Note: the PDK is modified. The flow below ran on IHP SG13G2 with a modified .lib file, in which the cells' delays, pin capacitances and power were randomly rescaled. The results are therefore not those of the original IHP SG13G2. The other PDK files (.lef, .gds, wire RC) are unchanged.

`src/rtl/formula_stream_if.sv`:
```
// Stream bundle for formula_stream: input operands with handshake, result with handshake and status.
// The optional o_sat_cnt signal exists only when FORMULA_SAT_CNT_EN is defined.
interface formula_stream_if #(
  parameter int N = 8,
  parameter int M = N
);
  logic                i_valid;
  logic                i_ready;
  logic                i_round;
  logic signed [N-1:0] a;
  logic signed [N-1:0] b;
  logic signed [N-1:0] c;
  logic signed [N-1:0] d;
  logic                o_valid;
  logic                o_ready;
  logic signed [M-1:0] q;
  logic                o_clamp;
  logic                o_sat;
  logic                i_clr;
`ifdef FORMULA_SAT_CNT_EN
  logic [15:0]         o_sat_cnt;
`endif

  modport slave (
    input  i_valid, i_round, a, b, c, d, o_ready, i_clr,
    output i_ready, o_valid, q, o_clamp, o_sat
`ifdef FORMULA_SAT_CNT_EN
    , output o_sat_cnt
`endif
  );

  modport master (
    output i_valid, i_round, a, b, c, d, o_ready, i_clr,
    input  i_ready, o_valid, q, o_clamp, o_sat
`ifdef FORMULA_SAT_CNT_EN
    , input o_sat_cnt
`endif
  );
endinterface

```
`src/rtl/formula_stream.sv`:
```
// Streaming q = sat_M(((a-b)*(1+3c) - 4d) / 2), 5-stage pipe with global-enable backpressure.
// Optional feature macro: FORMULA_SAT_CNT_EN adds a saturating 16-bit clamp counter (o_sat_cnt).
module formula_stream #(
  parameter int N = 8,
  parameter int M = N
) (
  input  logic           clk,
  input  logic           rstn,
  formula_stream_if.slave bus
);
  localparam int WD = N + 1;
  localparam int W1 = N + 2;
  localparam int WP = 2 * N + 3;
  localparam int WS = 2 * N + 4;
  localparam logic signed [WP-1:0] QMAX = {{(WP-M+1){1'b0}}, {(M-1){1'b1}}};
  localparam logic signed [WP-1:0] QMIN = ~QMAX;

  generate
    if (N < 2 || M < 2 || M > 2 * N + 3) begin : g_bad_param
      $error("formula_stream: illegal parameters N=%0d M=%0d", N, M);
    end
  endgenerate

  function automatic logic signed [WP-1:0] half_round(input logic signed [WS-1:0] x,
                                                      input logic rnd);
    logic signed [WS:0] t;
    t = (WS+1)'(x) + (WS+1)'(rnd);
    return WP'(t >>> 1);
  endfunction

  function automatic logic clamp_hit(input logic signed [WP-1:0] x);
    return (x > QMAX) || (x < QMIN);
  endfunction

  function automatic logic signed [M-1:0] sat_m(input logic signed [WP-1:0] x);
    if (x > QMAX) return QMAX[M-1:0];
    else if (x < QMIN) return QMIN[M-1:0];
    return x[M-1:0];
  endfunction

  logic en;
  logic vld_p1_q, vld_p2_q, vld_p3_q, vld_p4_q, vld_p5_q;
  logic rnd_p1_q, rnd_p2_q, rnd_p3_q, rnd_p4_q;
  logic signed [WD-1:0] diff_p1_d, diff_p1_q, diff_p2_q;
  logic signed [W1-1:0] c_x, c3_p1_d, c3_p1_q, c31_p2_d, c31_p2_q;
  logic signed [W1-1:0] d4_p1_d, d4_p1_q, d4_p2_q, d4_p3_q;
  logic signed [WP-1:0] prod_p3_d, prod_p3_q, res_p5_d, res_p5_q;
  logic signed [WS-1:0] sub_p4_d, sub_p4_q;
  logic                 xfer_clamp, sat_d, sat_q;

  // Every stage, valids included, moves only when the output slot is free or draining.
  assign en          = !vld_p5_q || bus.o_ready;
  assign bus.i_ready = en;

  always_comb begin
    c_x       = W1'(bus.c);
    diff_p1_d = WD'(bus.a) - WD'(bus.b);
    c3_p1_d   = c_x + (c_x <<< 1);
    d4_p1_d   = W1'(bus.d) <<< 2;
    c31_p2_d  = c3_p1_q + W1'(1);
    prod_p3_d = WP'(diff_p2_q) * WP'(c31_p2_q);
    sub_p4_d  = WS'(prod_p3_q) - WS'(d4_p3_q);
    res_p5_d  = half_round(sub_p4_q, rnd_p4_q);
  end

  always_ff @(posedge clk or negedge rstn) begin
    if (!rstn) begin
      vld_p1_q <= 1'b0;
      vld_p2_q <= 1'b0;
      vld_p3_q <= 1'b0;
      vld_p4_q <= 1'b0;
      vld_p5_q <= 1'b0;
    end else if (en) begin
      vld_p1_q <= bus.i_valid;
      vld_p2_q <= vld_p1_q;
      vld_p3_q <= vld_p2_q;
      vld_p4_q <= vld_p3_q;
      vld_p5_q <= vld_p4_q;
    end
  end

  always_ff @(posedge clk) begin
    if (en) begin
      // S1: operand pre-scaling
      diff_p1_q <= diff_p1_d;
      c3_p1_q   <= c3_p1_d;
      d4_p1_q   <= d4_p1_d;
      rnd_p1_q  <= bus.i_round;
      // S2: 1 + 3c
      diff_p2_q <= diff_p1_q;
      c31_p2_q  <= c31_p2_d;
      d4_p2_q   <= d4_p1_q;
      rnd_p2_q  <= rnd_p1_q;
      // S3: product
      prod_p3_q <= prod_p3_d;
      d4_p3_q   <= d4_p2_q;
      rnd_p3_q  <= rnd_p2_q;
      // S4: subtract 4d
      sub_p4_q  <= sub_p4_d;
      rnd_p4_q  <= rnd_p3_q;
      // S5: round and halve
      res_p5_q  <= res_p5_d;
    end
  end

  assign bus.o_valid = vld_p5_q;
  assign bus.o_clamp = clamp_hit(res_p5_q);
  assign bus.q       = sat_m(res_p5_q);

  // Clear wins over a clamped transfer in the same cycle.
  assign xfer_clamp = vld_p5_q && bus.o_ready && bus.o_clamp;
  assign sat_d      = bus.i_clr ? 1'b0 : (sat_q || xfer_clamp);

  always_ff @(posedge clk or negedge rstn) begin
    if (!rstn) sat_q <= 1'b0;
    else       sat_q <= sat_d;
  end

  assign bus.o_sat = sat_q;

`ifdef FORMULA_SAT_CNT_EN
  logic [15:0] cnt_d, cnt_q;

  always_comb begin
    cnt_d = cnt_q;
    if (bus.i_clr) cnt_d = 16'h0000;
    else if (xfer_clamp && cnt_q != 16'hFFFF) cnt_d = cnt_q + 16'h0001;
  end

  always_ff @(posedge clk or negedge rstn) begin
    if (!rstn) cnt_q <= 16'h0000;
    else       cnt_q <= cnt_d;
  end

  assign bus.o_sat_cnt = cnt_q;
`endif
endmodule
```
`src/flat_wrapper.sv`:
```
// flat-port wrapper written by rule: the top's interface ports become plain ports
module formula_stream_flat 
#(
  parameter int N = 8,
  parameter int M = N
)
  (clk, rstn, bus_i_valid, bus_i_round, bus_a, bus_b, bus_c, bus_d, bus_o_ready, bus_i_clr, bus_i_ready, bus_o_valid, bus_q, bus_o_clamp, bus_o_sat);
  formula_stream_if #(.N(N), .M(M)) bus_i ();
  input  logic clk;
  input  logic rstn;
  input wire logic [$bits(bus_i.i_valid)-1:0] bus_i_valid;
  input wire logic [$bits(bus_i.i_round)-1:0] bus_i_round;
  input wire logic [$bits(bus_i.a)-1:0] bus_a;
  input wire logic [$bits(bus_i.b)-1:0] bus_b;
  input wire logic [$bits(bus_i.c)-1:0] bus_c;
  input wire logic [$bits(bus_i.d)-1:0] bus_d;
  input wire logic [$bits(bus_i.o_ready)-1:0] bus_o_ready;
  input wire logic [$bits(bus_i.i_clr)-1:0] bus_i_clr;
  output wire logic [$bits(bus_i.i_ready)-1:0] bus_i_ready;
  output wire logic [$bits(bus_i.o_valid)-1:0] bus_o_valid;
  output wire logic [$bits(bus_i.q)-1:0] bus_q;
  output wire logic [$bits(bus_i.o_clamp)-1:0] bus_o_clamp;
  output wire logic [$bits(bus_i.o_sat)-1:0] bus_o_sat;
  assign bus_i.i_valid = bus_i_valid;
  assign bus_i.i_round = bus_i_round;
  assign bus_i.a = bus_a;
  assign bus_i.b = bus_b;
  assign bus_i.c = bus_c;
  assign bus_i.d = bus_d;
  assign bus_i.o_ready = bus_o_ready;
  assign bus_i.i_clr = bus_i_clr;
  assign bus_i_ready = bus_i.i_ready;
  assign bus_o_valid = bus_i.o_valid;
  assign bus_q = bus_i.q;
  assign bus_o_clamp = bus_i.o_clamp;
  assign bus_o_sat = bus_i.o_sat;
  formula_stream #(.N(N), .M(M)) u_core (.clk(clk), .rstn(rstn), .bus(bus_i));
endmodule
```
`config.mk`:
```
export PLATFORM = ihp-sg13g2
export DESIGN_NAME = formula_stream_flat
export DESIGN_NICKNAME = d
export VERILOG_FILES = /design/src/rtl/formula_stream_if.sv /design/src/rtl/formula_stream.sv /design/src/flat_wrapper.sv
export SDC_FILE = /design/constraint.sdc
export NUM_CORES = 1
export LEC_CHECK = 0
export BUFFER_PORTS_ARGS = -buffer_cell sg13g2_buf_2
export CORE_ASPECT_RATIO = 0.7
export CORE_MARGIN = 24
export CORE_UTILIZATION = 35
export CTS_CLUSTER_SIZE = 6
export DETAILED_ROUTE_END_ITERATION = 8
export LIB_FILES = /design/modified/sg13g2_stdcell_typ_1p20V_25C.lib
export SLEW_MARGIN = 15
export SYNTH_ARGS = -nofsm -noshare
export SYNTH_HDL_FRONTEND = slang
export SYNTH_SLANG_ARGS = --single-unit
```
`constraint.sdc`:
```
create_clock -name clk -period 2.15 [get_ports clk]
set_input_delay 0.215 -clock clk [delete_from_list [all_inputs] [get_ports clk]]
set_output_delay 0.215 -clock clk [all_outputs]
set_load 0.01 [all_outputs]
```
`ihp-sg13g2_excerpts/config.mk`:
```
# Some lines of ihp-sg13g2/config.mk
# A value set with ?= is a default, which the design's own settings replace.
export DONT_USE_CELLS += \
sg13g2_lgcp_1 \
sg13g2_sighold \
sg13g2_slgcp_1 \
sg13g2_dfrbp_2
export CORE_MARGIN ?= 17.5
export PLACE_DENSITY ?= 0.65
export MIN_ROUTING_LAYER    ?= Metal2
export MAX_ROUTING_LAYER    ?= Metal5
```
`ihp-sg13g2_excerpts/tech.lef`:
```
# Some lines of ihp-sg13g2/lef/sg13g2_tech.lef
LAYER Metal2
  TYPE ROUTING ;
  DIRECTION VERTICAL ;
  PITCH 0.48 ;
  WIDTH 0.20 ;
END Metal2
LAYER Metal3
  TYPE ROUTING ;
  DIRECTION HORIZONTAL ;
  PITCH 0.42 ;
  WIDTH 0.20 ;
END Metal3
LAYER Metal4
  TYPE ROUTING ;
  DIRECTION VERTICAL ;
  PITCH 0.48 ;
  WIDTH 0.20 ;
END Metal4
LAYER Metal5
  TYPE ROUTING ;
  DIRECTION HORIZONTAL ;
  PITCH 0.42 ;
  WIDTH 0.20 ;
END Metal5
# Some lines of ihp-sg13g2/lef/sg13g2_stdcell.lef
SITE CoreSite
  CLASS CORE ;
  SIZE 0.48 BY 3.78 ;
END CoreSite
```
`ihp-sg13g2_excerpts/setRC.tcl`:
```
# Some lines of ihp-sg13g2/setRC.tcl
# kohm/um and pF/um, for estimates until the routed wires are extracted.
set_layer_rc -layer Metal2 -resistance 2.53519E-03 -capacitance 1.69121E-04
set_layer_rc -layer Metal3 -resistance 1.54329E-03 -capacitance 1.82832E-04
set_layer_rc -layer Metal4 -resistance 6.31424E-04 -capacitance 1.66454E-04
set_layer_rc -layer Metal5 -resistance 6.84051E-04 -capacitance 8.57431E-05
set_wire_rc -signal -resistance 2.07259E-03 -capacitance 1.73072E-04
set_wire_rc -clock -resistance 2.48603E-03 -capacitance 1.44812E-04
```
`ihp-sg13g2_excerpts/modified/cells.lib`:
```
/* modified .lib (not the original values) */
/* An excerpt, not the whole library; the values are the modified ones that the flow read. It holds,
   for a selection of cell families, the type with the most instances after synthesis. It also
   covers part of the worst setup path after synthesis. Delay tables are given for some arcs of that
   path, cut to the rows and columns near its slews and loads. Of an arc's conditions, only those
   that set its delay on the path are kept. The other tables are samples, cut to their first index
   points. Other cells, attributes and tables are omitted. */
/* /design/modified/sg13g2_stdcell_typ_1p20V_25C.lib (modified) */
library (sg13g2_stdcell_typ_1p20V_25C) {
  delay_model : table_lookup;
  capacitive_load_unit (1,pf);
  leakage_power_unit : "1pW";
  time_unit : "1ns";
  voltage_unit : "1V";
  nom_voltage : 1.2;
  power_lut_template (POWER_7x7ds1) {
    variable_1 : input_transition_time;
    variable_2 : total_output_net_capacitance;
  }
  lu_table_template (TIMING_DELAY_7x7ds1) {
    variable_1 : input_net_transition;
    variable_2 : total_output_net_capacitance;
  }
  power_lut_template (passive_POWER_7x1ds1) {
    variable_1 : input_transition_time;
  }
  cell (sg13g2_a21oi_1) {
    area : 9.072;
    cell_leakage_power : 163.702;
    pin (Y) {
      direction : "output";
      function : "!((A1*A2)+B1)";
      max_capacitance : 0.3;
    }
    pin (A1) {
      direction : "input";
      capacitance : 0.00322489;
      rise_capacitance : 0.00319493;
      fall_capacitance : 0.00325485;
    }
    pin (A2) {
      direction : "input";
      capacitance : 0.00326295;
      rise_capacitance : 0.00331253;
      fall_capacitance : 0.00321338;
    }
    pin (B1) {
      direction : "input";
      capacitance : 0.00307977;
      rise_capacitance : 0.00315522;
      fall_capacitance : 0.00300434;
    }
  }
  cell (sg13g2_a221oi_1) {
    area : 14.5152;
    pin (Y) {
      direction : "output";
      function : "!((A1*A2)+(B1*B2)+C1)";
      max_capacitance : 0.3;
      timing () {
        related_pin : "A2";
        timing_sense : negative_unate;
        timing_type : combinational;
        when : "(A1 * B1 * !B2 * !C1)";
        cell_rise (TIMING_DELAY_7x7ds1) {
          index_1 ("0.0186, 0.0966");
          index_2 ("0.001, 0.0234");
          values ( \
            "0.0711726, 0.190967", \
            "0.0893328, 0.209882" \
          );
        }
      }
    }
    pin (A1) {
      direction : "input";
      capacitance : 0.00317421;
      rise_capacitance : 0.00314714;
      fall_capacitance : 0.00320128;
    }
    pin (A2) {
      direction : "input";
      capacitance : 0.00321264;
      rise_capacitance : 0.00326431;
      fall_capacitance : 0.00316098;
    }
    pin (B1) {
      direction : "input";
      capacitance : 0.00312925;
      rise_capacitance : 0.00312034;
      fall_capacitance : 0.00313815;
    }
    pin (B2) {
      direction : "input";
      capacitance : 0.00323203;
      rise_capacitance : 0.00330122;
      fall_capacitance : 0.00316286;
    }
    pin (C1) {
      direction : "input";
      capacitance : 0.00305581;
      rise_capacitance : 0.00313871;
      fall_capacitance : 0.00297292;
    }
  }
  cell (sg13g2_and2_1) {
    area : 9.072;
    cell_leakage_power : 356.41;
    pin (X) {
      direction : "output";
      function : "(A*B)";
      max_capacitance : 0.3;
      timing () {
        related_pin : "A";
        timing_sense : positive_unate;
        timing_type : combinational;
        cell_rise (TIMING_DELAY_7x7ds1) {
          index_1 ("0.0186, 0.0966, 0.174");
          index_2 ("0.001, 0.0234");
          values ( \
            "0.0490601, 0.0999607", \
            "0.0728805, 0.124501", \
            "0.0885121, 0.140744" \
          );
        }
      }
    }
    pin (A) {
      direction : "input";
      capacitance : 0.00251713;
      rise_capacitance : 0.00251893;
      fall_capacitance : 0.00251533;
    }
    pin (B) {
      direction : "input";
      capacitance : 0.00251076;
      rise_capacitance : 0.0025636;
      fall_capacitance : 0.00245791;
    }
  }
  cell (sg13g2_buf_1) {
    area : 7.2576;
    cell_leakage_power : 269.173;
    pin (X) {
      direction : "output";
      function : "A";
      max_capacitance : 0.3;
    }
    pin (A) {
      direction : "input";
      capacitance : 0.00251236;
      rise_capacitance : 0.00254493;
      fall_capacitance : 0.0024798;
    }
  }
  cell (sg13g2_buf_16) {
    area : 45.36;
    pin (X) {
      direction : "output";
      function : "A";
      max_capacitance : 4.8;
      timing () {
        related_pin : "A";
        timing_sense : positive_unate;
        timing_type : combinational;
        cell_rise (TIMING_DELAY_7x7ds1) {
          index_1 ("0.0186, 0.0966, 0.174");
          index_2 ("0.001, 0.3744");
          values ( \
            "0.038619, 0.08966", \
            "0.0645909, 0.116455", \
            "0.0814379, 0.134694" \
          );
        }
      }
    }
    pin (A) {
      direction : "input";
      capacitance : 0.0189254;
      rise_capacitance : 0.0192427;
      fall_capacitance : 0.018608;
    }
  }
  cell (sg13g2_dfrbpq_1) {
    area : 48.9888;
    cell_leakage_power : 827.036;
    pin (Q) {
      direction : "output";
      function : "IQ";
      max_capacitance : 0.3;
      timing () {
        related_pin : "CLK";
        timing_sense : non_unate;
        timing_type : rising_edge;
        cell_rise (TIMING_DELAY_7x7ds1) {
          index_1 ("0.0186, 0.0966");
          index_2 ("0.001, 0.0234");
          values ( \
            "0.0875347, 0.124071", \
            "0.108574, 0.145433" \
          );
        }
      }
    }
    pin (CLK) {
      direction : "input";
      capacitance : 0.00282507;
      rise_capacitance : 0.00302874;
      fall_capacitance : 0.00258746;
      internal_power () {
        rise_power (passive_POWER_7x1ds1) {
          index_1 ("0.0186, 0.0966, 0.174");
          values ( \
            "0.00773276, 0.00746235, 0.00748083" \
          );
        }
      }
    }
    pin (D) {
      direction : "input";
      capacitance : 0.00144801;
      rise_capacitance : 0.00143772;
      fall_capacitance : 0.00145831;
    }
    pin (RESET_B) {
      direction : "input";
      capacitance : 0.00518839;
      rise_capacitance : 0.00519852;
      fall_capacitance : 0.00517995;
    }
    ff (IQ,IQN) {
      clear : "RESET_B'";
      clocked_on : "CLK";
      next_state : "D";
    }
  }
  cell (sg13g2_inv_1) {
    area : 5.4432;
    cell_leakage_power : 143.647;
    pin (Y) {
      direction : "output";
      function : "!(A)";
      max_capacitance : 0.3;
      timing () {
        related_pin : "A";
        timing_sense : negative_unate;
        timing_type : combinational;
        cell_rise (TIMING_DELAY_7x7ds1) {
          index_1 ("0.0186, 0.0966");
          index_2 ("0.001, 0.0234, 0.039");
          values ( \
            "0.0172743, 0.0713134, 0.107635", \
            "0.0334601, 0.106998, 0.144767" \
          );
        }
      }
    }
    pin (A) {
      direction : "input";
      capacitance : 0.00223661;
      rise_capacitance : 0.00227698;
      fall_capacitance : 0.00219625;
    }
  }
  cell (sg13g2_mux2_1) {
    area : 18.144;
    cell_leakage_power : 317.777;
    pin (X) {
      direction : "output";
      function : "(!S*A0)+(S*A1)";
      max_capacitance : 0.3;
      timing () {
        related_pin : "S";
        timing_sense : positive_unate;
        timing_type : combinational;
        when : "(!A0 * A1)";
        cell_fall (TIMING_DELAY_7x7ds1) {
          index_1 ("0.0186, 0.0966, 0.174, 0.3294");
          index_2 ("0.001, 0.0234");
          values ( \
            "0.0919963, 0.147988", \
            "0.117912, 0.174097", \
            "0.136585, 0.193913", \
            "0.165258, 0.22546" \
          );
        }
      }
      timing () {
        related_pin : "S";
        timing_sense : negative_unate;
        timing_type : combinational;
        when : "(A0 * !A1)";
        cell_fall (TIMING_DELAY_7x7ds1) {
          index_1 ("0.0186, 0.0966, 0.174, 0.3294");
          index_2 ("0.001, 0.0234, 0.039");
          values ( \
            "0.117816, 0.173981, 0.204689", \
            "0.146193, 0.202297, 0.233109", \
            "0.164276, 0.22028, 0.251218", \
            "0.190215, 0.246299, 0.277152" \
          );
        }
      }
    }
    pin (A0) {
      direction : "input";
      capacitance : 0.00211322;
      rise_capacitance : 0.00214549;
      fall_capacitance : 0.00208094;
    }
    pin (A1) {
      direction : "input";
      capacitance : 0.0021923;
      rise_capacitance : 0.00222444;
      fall_capacitance : 0.00216016;
    }
    pin (S) {
      direction : "input";
      capacitance : 0.00383824;
      rise_capacitance : 0.00387341;
      fall_capacitance : 0.00380306;
    }
  }
  cell (sg13g2_nand2_1) {
    area : 7.2576;
    cell_leakage_power : 143.805;
    pin (Y) {
      direction : "output";
      function : "!(A*B)";
      max_capacitance : 0.3;
      internal_power () {
        related_pin : "B";
        rise_power (POWER_7x7ds1) {
          index_1 ("0.0186, 0.0966, 0.174");
          index_2 ("0.001, 0.0234");
          values ( \
            "0.00132352, 0.00142363", \
            "0.00122002, 0.00133127", \
            "0.00129895, 0.00128942" \
          );
        }
      }
    }
    pin (A) {
      direction : "input";
      capacitance : 0.0024819;
      rise_capacitance : 0.00251777;
      fall_capacitance : 0.00244603;
    }
    pin (B) {
      direction : "input";
      capacitance : 0.00256118;
      rise_capacitance : 0.00266259;
      fall_capacitance : 0.00245977;
    }
  }
  cell (sg13g2_nand2_2) {
    area : 10.8864;
    pin (Y) {
      direction : "output";
      function : "!(A*B)";
      max_capacitance : 0.6;
      timing () {
        related_pin : "A";
        timing_sense : negative_unate;
        timing_type : combinational;
        cell_fall (TIMING_DELAY_7x7ds1) {
          index_1 ("0.0186, 0.0966, 0.174, 0.3294");
          index_2 ("0.001, 0.0468");
          values ( \
            "0.0152675, 0.0706679", \
            "0.0267653, 0.0934368", \
            "0.0332527, 0.113214", \
            "0.0419845, 0.144329" \
          );
        }
      }
    }
    pin (A) {
      direction : "input";
      capacitance : 0.00480879;
      rise_capacitance : 0.00488843;
      fall_capacitance : 0.00472917;
    }
    pin (B) {
      direction : "input";
      capacitance : 0.00491329;
      rise_capacitance : 0.00511899;
      fall_capacitance : 0.0047076;
    }
  }
  cell (sg13g2_nor2_1) {
    area : 7.2576;
    cell_leakage_power : 152.579;
    pin (Y) {
      direction : "output";
      function : "!(A+B)";
      max_capacitance : 0.3;
    }
    pin (A) {
      direction : "input";
      capacitance : 0.00316231;
      rise_capacitance : 0.00313267;
      fall_capacitance : 0.00319195;
    }
    pin (B) {
      direction : "input";
      capacitance : 0.00303582;
      rise_capacitance : 0.00311248;
      fall_capacitance : 0.00295915;
    }
  }
  cell (sg13g2_nor3_2) {
    area : 16.3296;
    pin (Y) {
      direction : "output";
      function : "!(A+B+C)";
      max_capacitance : 0.6;
      timing () {
        related_pin : "B";
        timing_sense : negative_unate;
        timing_type : combinational;
        cell_rise (TIMING_DELAY_7x7ds1) {
          index_1 ("0.0186, 0.0966");
          index_2 ("0.001, 0.0468");
          values ( \
            "0.0420534, 0.175107", \
            "0.0580083, 0.194017" \
          );
        }
      }
    }
    pin (A) {
      direction : "input";
      capacitance : 0.00599008;
      rise_capacitance : 0.00592167;
      fall_capacitance : 0.00605849;
    }
    pin (B) {
      direction : "input";
      capacitance : 0.00598187;
      rise_capacitance : 0.00598016;
      fall_capacitance : 0.00598358;
    }
    pin (C) {
      direction : "input";
      capacitance : 0.00579472;
      rise_capacitance : 0.00597288;
      fall_capacitance : 0.00561656;
    }
  }
  cell (sg13g2_o21ai_1) {
    area : 9.072;
    cell_leakage_power : 168.431;
    pin (Y) {
      direction : "output";
      function : "!((A1+A2)*B1)";
      max_capacitance : 0.3;
      timing () {
        related_pin : "A2";
        timing_sense : negative_unate;
        timing_type : combinational;
        cell_fall (TIMING_DELAY_7x7ds1) {
          index_1 ("0.0966, 0.174");
          index_2 ("0.001, 0.0234, 0.039");
          values ( \
            "0.0556834, 0.150179, 0.208044", \
            "0.0669915, 0.17591, 0.236517" \
          );
        }
      }
    }
    pin (A1) {
      direction : "input";
      capacitance : 0.00306811;
      rise_capacitance : 0.0031524;
      fall_capacitance : 0.00298382;
    }
    pin (A2) {
      direction : "input";
      capacitance : 0.00303995;
      rise_capacitance : 0.00321006;
      fall_capacitance : 0.00286983;
    }
    pin (B1) {
      direction : "input";
      capacitance : 0.00292076;
      rise_capacitance : 0.00300265;
      fall_capacitance : 0.00283887;
    }
  }
  cell (sg13g2_or2_1) {
    area : 9.072;
    cell_leakage_power : 216.003;
    pin (X) {
      direction : "output";
      function : "(A+B)";
      max_capacitance : 0.3;
      timing () {
        related_pin : "A";
        timing_sense : positive_unate;
        timing_type : combinational;
        cell_rise (TIMING_DELAY_7x7ds1) {
          index_1 ("0.0186, 0.0966");
          index_2 ("0.001, 0.0234");
          values ( \
            "0.0281833, 0.0611705", \
            "0.0467652, 0.080014" \
          );
        }
      }
    }
    pin (A) {
      direction : "input";
      capacitance : 0.00192563;
      rise_capacitance : 0.00191825;
      fall_capacitance : 0.00193299;
    }
    pin (B) {
      direction : "input";
      capacitance : 0.00179175;
      rise_capacitance : 0.00183219;
      fall_capacitance : 0.00175131;
    }
  }
  cell (sg13g2_tiehi) {
    area : 7.2576;
    cell_leakage_power : 105.1;
    pin (L_HI) {
      direction : "output";
      function : "1";
    }
  }
  cell (sg13g2_xnor2_1) {
    area : 14.5152;
    cell_leakage_power : 407.063;
    pin (Y) {
      direction : "output";
      function : "!(A^B)";
      max_capacitance : 0.3;
      internal_power () {
        related_pin : "B";
        rise_power (POWER_7x7ds1) {
          index_1 ("0.0186, 0.0966, 0.174");
          index_2 ("0.001, 0.0234, 0.039");
          values ( \
            "0.0070001, 0.00697101, 0.00681219", \
            "0.00670337, 0.00684211, 0.00680839", \
            "0.00670828, 0.00685437, 0.00680598" \
          );
        }
      }
    }
    pin (A) {
      direction : "input";
      capacitance : 0.00640884;
      rise_capacitance : 0.00644668;
      fall_capacitance : 0.006371;
    }
    pin (B) {
      direction : "input";
      capacitance : 0.00580067;
      rise_capacitance : 0.00582496;
      fall_capacitance : 0.00577639;
    }
  }
  cell (sg13g2_xor2_1) {
    area : 14.5152;
    pin (X) {
      direction : "output";
      function : "(A^B)";
      max_capacitance : 0.3;
      timing () {
        related_pin : "A";
        timing_sense : positive_unate;
        timing_type : combinational;
        when : "!B";
        cell_rise (TIMING_DELAY_7x7ds1) {
          index_1 ("0.0966, 0.174");
          index_2 ("0.001, 0.0234");
          values ( \
            "0.0989188, 0.220064", \
            "0.121587, 0.242157" \
          );
        }
      }
    }
    pin (A) {
      direction : "input";
      capacitance : 0.00654961;
      rise_capacitance : 0.00662756;
      fall_capacitance : 0.00647164;
    }
    pin (B) {
      direction : "input";
      capacitance : 0.0058546;
      rise_capacitance : 0.00594712;
      fall_capacitance : 0.00576207;
    }
  }
}
```
Results with the modified .lib:
# After elaboration in Yosys (flattened, before gate mapping)
# Index checks and enable logic that the tools add are counted.
dict set report classes {
  n_reduce_logical 6
  magnitude_cmp 2
  n_mux 6
  add_sub_neg 5
  n_mul 1
}
# cell count
set ops {}
lappend ops {{$mux 8} 3}
lappend ops {{$add 20x2->20} 1}
lappend ops {{$sub 19x10->20} 1}
lappend ops {{$gt 19x8->1 const B} 1}
lappend ops {{$lt 19x8->1 const B} 1}
lappend ops {{$mul 9x10->19} 1}
lappend ops {{$add 10x2->10 const B} 1}
lappend ops {{$add 8x9->10} 1}
lappend ops {{$sub 8x8->9} 1}
lappend ops {{$logic_or 1x1->1} 3}
lappend ops {{$mux 1} 3}
lappend ops {{$logic_and 1x1->1} 2}
lappend ops {{$logic_not 1->1} 1}
dict set report word_totals {
  input_bits 38
  ff_bits 130
  out_inout_bits 12
  word_cells 40
}

# Logic depth before layout (Yosys ltp)
dict set report logic_depth {
  ltp_word 5
  mapped_depth 21
  ltp_nobuf 17
}

# Worst setup path after synthesis
# No wires, ideal clock.
dict set report synth_path {
  path_kind {flip-flop to flip-flop}
  from {register u_core.c31_p2_q[3]}
  to {register u_core.prod_p3_q[18]}
  path_stages_with_launch 19
  synth_period_minus_slack_ns 1.975
  path_buffers 1
  slack_ns 0.175
  arrival_ns 1.903
  cell_sequence {dfrbpq_1 > buf_16 > nand2_2 > xor2_1 > xnor2_1 > xor2_1 > xnor2_1 > nand2_2 > mux2_1 > nor3_2 > xor2_1 > mux2_1 > a22oi_1 > a21oi_2 > nor3_2 > a21oi_1 > a221oi_1 > o21ai_1 > a221oi_1}
}
dict set report synth_between {
  elab_chain_cells 1
}
# element line
set synth_lines {}
lappend synth_lines {{start, declared} formula_stream.sv:45} ;# logic signed [W1-1:0] c_x, c3_p1_d, c3_p1_q, c31_p2_d, c31_p2_q;
lappend synth_lines {{start signal, assigned} formula_stream.sv:91} ;# c31_p2_q <= c31_p2_d;
lappend synth_lines {{$mul 9x10->19} formula_stream.sv:61} ;# prod_p3_d = WP'(diff_p2_q) * WP'(c31_p2_q);
lappend synth_lines {{end signal, assigned} formula_stream.sv:95} ;# prod_p3_q <= prod_p3_d;
lappend synth_lines {{end, declared} formula_stream.sv:47} ;# logic signed [WP-1:0] prod_p3_d, prod_p3_q, res_p5_d, res_p5_q;
# No other way between the ends.
# A chain may end at the register's enable or synchronous reset.

# Worst setup path after layout
dict set report layout_path {
  from {register u_core.c31_p2_q[6]}
  to {register u_core.prod_p3_q[15]}
}
# Same word-level chain as after synthesis.

# Use of the excerpt's cells after synthesis
# cell count area_um2
set synth_cells_by_type {}
lappend synth_cells_by_type {nand2_1 234 1698.3}
lappend synth_cells_by_type {xnor2_1 178 2583.7}
lappend synth_cells_by_type {o21ai_1 171 1551.3}
lappend synth_cells_by_type {dfrbpq_1 130 6368.5}
lappend synth_cells_by_type {nor2_1 92 667.7}
lappend synth_cells_by_type {a21oi_1 73 662.3}
lappend synth_cells_by_type {buf_1 68 493.5}
lappend synth_cells_by_type {xor2_1 64 929.0}
lappend synth_cells_by_type {mux2_1 57 1034.2}
lappend synth_cells_by_type {inv_1 36 196.0}
lappend synth_cells_by_type {and2_1 28 254.0}
lappend synth_cells_by_type {or2_1 20 181.4}
lappend synth_cells_by_type {a221oi_1 8 116.1}
lappend synth_cells_by_type {nand2_2 3 32.7}
lappend synth_cells_by_type {buf_16 2 90.7}
lappend synth_cells_by_type {nor3_2 2 32.7}
lappend synth_cells_by_type {tiehi 1 7.3}
lappend synth_cells_by_type {{other types (17)} 214 2217.9}
lappend synth_cells_by_type {{all cells} 1381 19117.2}

# Worst setup path after synthesis, arc by arc
# No wires, ideal clock.
dict set report synth_path_start {
  path_kind {flip-flop to flip-flop}
  launch_clock_arrival_ns 0.0000
}
# cell arc edges input_transition_ns load_cap_pF cell_delay_ns
set synth_arcs {}
lappend synth_arcs {dfrbpq_1 CLK->Q rise->rise 0.0000 0.0218 0.1163}
lappend synth_arcs {buf_16 A->X rise->rise 0.0542 0.0305 0.0545}
lappend synth_arcs {nand2_2 A->Y rise->fall 0.0160 0.0065 0.0215}
lappend synth_arcs {xor2_1 A->X fall->fall 0.0173 0.0058 0.0913}
lappend synth_arcs {xnor2_1 B->Y fall->rise 0.0489 0.0130 0.1195}
lappend synth_arcs {xor2_1 A->X rise->rise 0.1282 0.0058 0.1342}
lappend synth_arcs {xnor2_1 B->Y rise->rise 0.0763 0.0291 0.2184}
lappend synth_arcs {nand2_2 A->Y rise->fall 0.2441 0.0126 0.0601}
lappend synth_arcs {mux2_1 S->X fall->fall 0.0465 0.0060 0.1137}
lappend synth_arcs {nor3_2 B->Y fall->rise 0.0370 0.0060 0.0603}
lappend synth_arcs {xor2_1 B->X rise->rise 0.0492 0.0212 0.1853}
lappend synth_arcs {mux2_1 S->X rise->fall 0.1884 0.0033 0.1723}
lappend synth_arcs {a22oi_1 A2->Y fall->rise 0.0308 0.0066 0.0594}
lappend synth_arcs {a21oi_2 A2->Y rise->fall 0.0620 0.0091 0.0447}
lappend synth_arcs {nor3_2 B->Y fall->rise 0.0301 0.0186 0.0956}
lappend synth_arcs {a21oi_1 A2->Y rise->fall 0.0992 0.0032 0.0499}
lappend synth_arcs {a221oi_1 A2->Y fall->rise 0.0286 0.0158 0.1528}
lappend synth_arcs {o21ai_1 A2->Y rise->fall 0.1582 0.0032 0.0749}
lappend synth_arcs {a221oi_1 A2->Y fall->rise 0.0417 0.0014 0.0789}
dict set report synth_capture {
  arrival_ns 1.9035
  t_required_ns 2.0790
  slack_ns 0.1755
}

Results with the modified .lib:
==> metrics.yaml <==
routing:
  routed_wl_um: 34100
  dr_total_vias: 9347
  drt-metal2-wl_um: 16600
  wl_metal3_um: 16800
  metal4WireLength_um: 677
  via_per_inst: 5.63
  post_drt_wl_per_cell_um: 20.5
  dr.pass1.iters: 4
  drtIter0Drc: 439
  ant_nets: 0
  highest_layer: "Metal4"
  drcViolationCount: 0
global_route:
  grt_overflow: 0
  grt_antenna_before_repair: 0
  grt_pass1_wl_um: 54700
  grt_pass1_vias: 9537
  grtUsageTotal: 0.0561
  grt_max_degree: 17
synthesis:
  synth.area.top_cells: "dfrbpq_1 (33%), xnor2_1 (14%), nand2_1 (8.9%)"
  netlist_area_sq_um: 19100
  synth-warning-count: 1
  synthFlopType: "dfrbpq_1"
  synth_top_area_frac: 0.333
  synthCells: 1381
  synth.largest_area_cell: "dfrbpq_1"
  syn_area_per_cell_sq_um: 13.8
  synth_cell_types: 34
  synth_seq_cells: 130
  yosysSeqAreaShare: 0.333
die:
  start_util: 0.356
  die_h_um: 244
  nWellTaps: 0
  die_w_um: 327
  core_sq_um: 53800
  rows: 51
  dieArea_sq_um: 79700
  io_pins: 50
timing:
  setup_viol: 0
  min_period_ns: 2.01
  finalMaxSlewViolations: 0
  drv_fanout: 1
  slew_headroom: 0.890
  whs_ns: 0.112
  skew_ns: 0.0110
  final_hold_viol_count: 0
  finalCritPeriodShare: 0.936
  worst_slack_ns: 0.137
  worst-slew-pin-transition_ns: 0.276
  fmax_mhz: 497
clock_tree:
  cts_buffers: 49
  path_clk_slew_ns: 0.01
  root_buffer: "buf_16"
  cts_buffer_depth: 3
  clkLatencyLatePin_ns: 0.20
  numClockSinks: 130
  cts_htree_levels: 5
  cts_tree: "built"
setup_path:
  cp_slowest_cell: "xor2_1"
  worstPathMaxFanout: 8
  worstPathArrival_ns: 2.14
  worstPathRequired_ns: 2.28
  cp-end-kind: "register"
  path_delay_family: "XOR/XNOR gates"
  cp_common_cell: "xnor2_1"
  critPathBufInv: 3
  crit_type: "register to register"
  crit_path_cell_trace: "buf_1 -> buf_1 -> nand4_1 -> o21ai_1 -> xor2_1 -> xnor2_1 -> xor2_1 -> xnor2_1 -> xor2_1 -> xnor2_1 -> or2_1 -> and2_1 -> inv_1 -> a21oi_1 -> o21ai_1 -> a21o_1 -> a221oi_1 -> xnor2_1 -> o21ai_1"
  start_kind: "register"
  cpPeakStageDelay_ns: 0.16
outcome:
  status: "finished with violations"
  failed_checks: "max-fanout violations"
layout:
  final.fill_count: 3282
  drive_gt1_frac: 0.0801
  finalNetCount: 1698
  layout_commonest_cell: "nand2_1"
  antenna_cells: 0
  area_growth_pct: 20.3
  final_cell_mix: "nand2_1 (234), xnor2_1 (178), o21ai_1 (171)"
  utilization: 0.428
run:
  maxCapViolCount: 0
placement:
  io_buffers: 49
  gp_congestion: 0.491
  post-dp-hpwl_um: 27000
  dpl_worst_slack_ns: 0.00652
worst_hold_path:
  worstHoldPathType: "input pin to register"
cell type report:
type	count	area (sq um)	share of cell area
tie	124	900	0.0391
timing repair buffer	198	1570	0.0685
sequential	130	6370	0.277
multi-input combinational	1121	11700	0.510
clock buffer	51	2240	0.0974
inverter	36	198	0.00860
cell usage after synthesis (23+ instances only):
master / count
nand2_1: 234
inv_1: 36
o21ai_1: 171
dfrbpq_1: 130
mux2_1: 57
xor2_1: 64
nand2b_1: 32
nand3_1: 24
and2_1: 28
buf_1: 68
nor2b_1: 23
nand4_1: 23
a21oi_1: 73
a22oi_1: 29
xnor2_1: 178
nor2_1: 92
cells by family (layout without fill, tap and decap cells):
group	count (synthesis)	after routing	synth area share
flops	130	130	0.333
compound gates	303	303	0.153
buf+inv	129	285	0.0538
other cells	1	124	0.000380
simple gates	519	519	0.222
xor+xnor	242	242	0.184
mux	57	57	0.0541
flip-flops by register name (all words and copies together), names as in the netlist, 8 cells and up:
| signal | count |
|---|---|
| u_core.d4_p1_q | 8 |
| u_core.prod_p3_q | 19 |
| u_core.c31_p2_q | 10 |
| u_core.d4_p2_q | 8 |
| u_core.d4_p3_q | 8 |
| u_core.res_p5_q | 19 |
| u_core.diff_p1_q | 9 |
| u_core.diff_p2_q | 9 |
| u_core.sub_p4_q | 20 |
| u_core.c3_p1_q | 10 |
final timing paths:
check,from,slack [ns],cells past startpoint,to
worst max-delay path,u_core.c31_p2_q[6],0.14,19,u_core.prod_p3_q[15]
worst max register to register,u_core.c31_p2_q[6],0.14,19,u_core.prod_p3_q[15]
min in group asynchronous,rstn,0.16,1,u_core.bus.o_sat
max in group asynchronous,rstn,1.98,1,u_core.bus.o_valid
worst min register to register,u_core.vld_p4_q,0.15,1,u_core.bus.o_valid
worst min-delay path,bus_i_clr,0.11,2,u_core.bus.o_sat
worst reg2reg max path, delay by kind of cell, from the launching register on:
family	cells	stage delay [ns]
compound gates	6	0.44
xor+xnor	7	0.91
flops	1	0.14
simple gates	3	0.21
buf+inv	3	0.25
metrics by stage:
| stage | instances | cell area (sq um) | setup TNS (ns) |
|---|---|---|---|
| detailed placement | 1571 | 20400 | 0 |
| CTS | 1626 | 22700 | 0 |
| floorplan | 1504 | 20000 | 0 |
| global placement | 1571 | 20400 | 0 |
| finish | 1660 | 23000 | 0 |
| global route | 1660 | 23000 | -0.0652 |
layer usage:
layer   vias up  track usage
Metal3      137        0.104
Metal1     5141            -
Metal5        -            0
Metal2     4069        0.122
Metal4        0            0
what timing repair did:
action	in CTS	in global routing
gates resized for setup	0	7
endpoints found under the setup margin	2	4
hold buffers	0	0
setup buffers	4	34
pin swaps	2	38
Power is left out: the tool's default activity adds up to more than one toggle a clock period on the data nets, which glitch-free logic cannot reach.
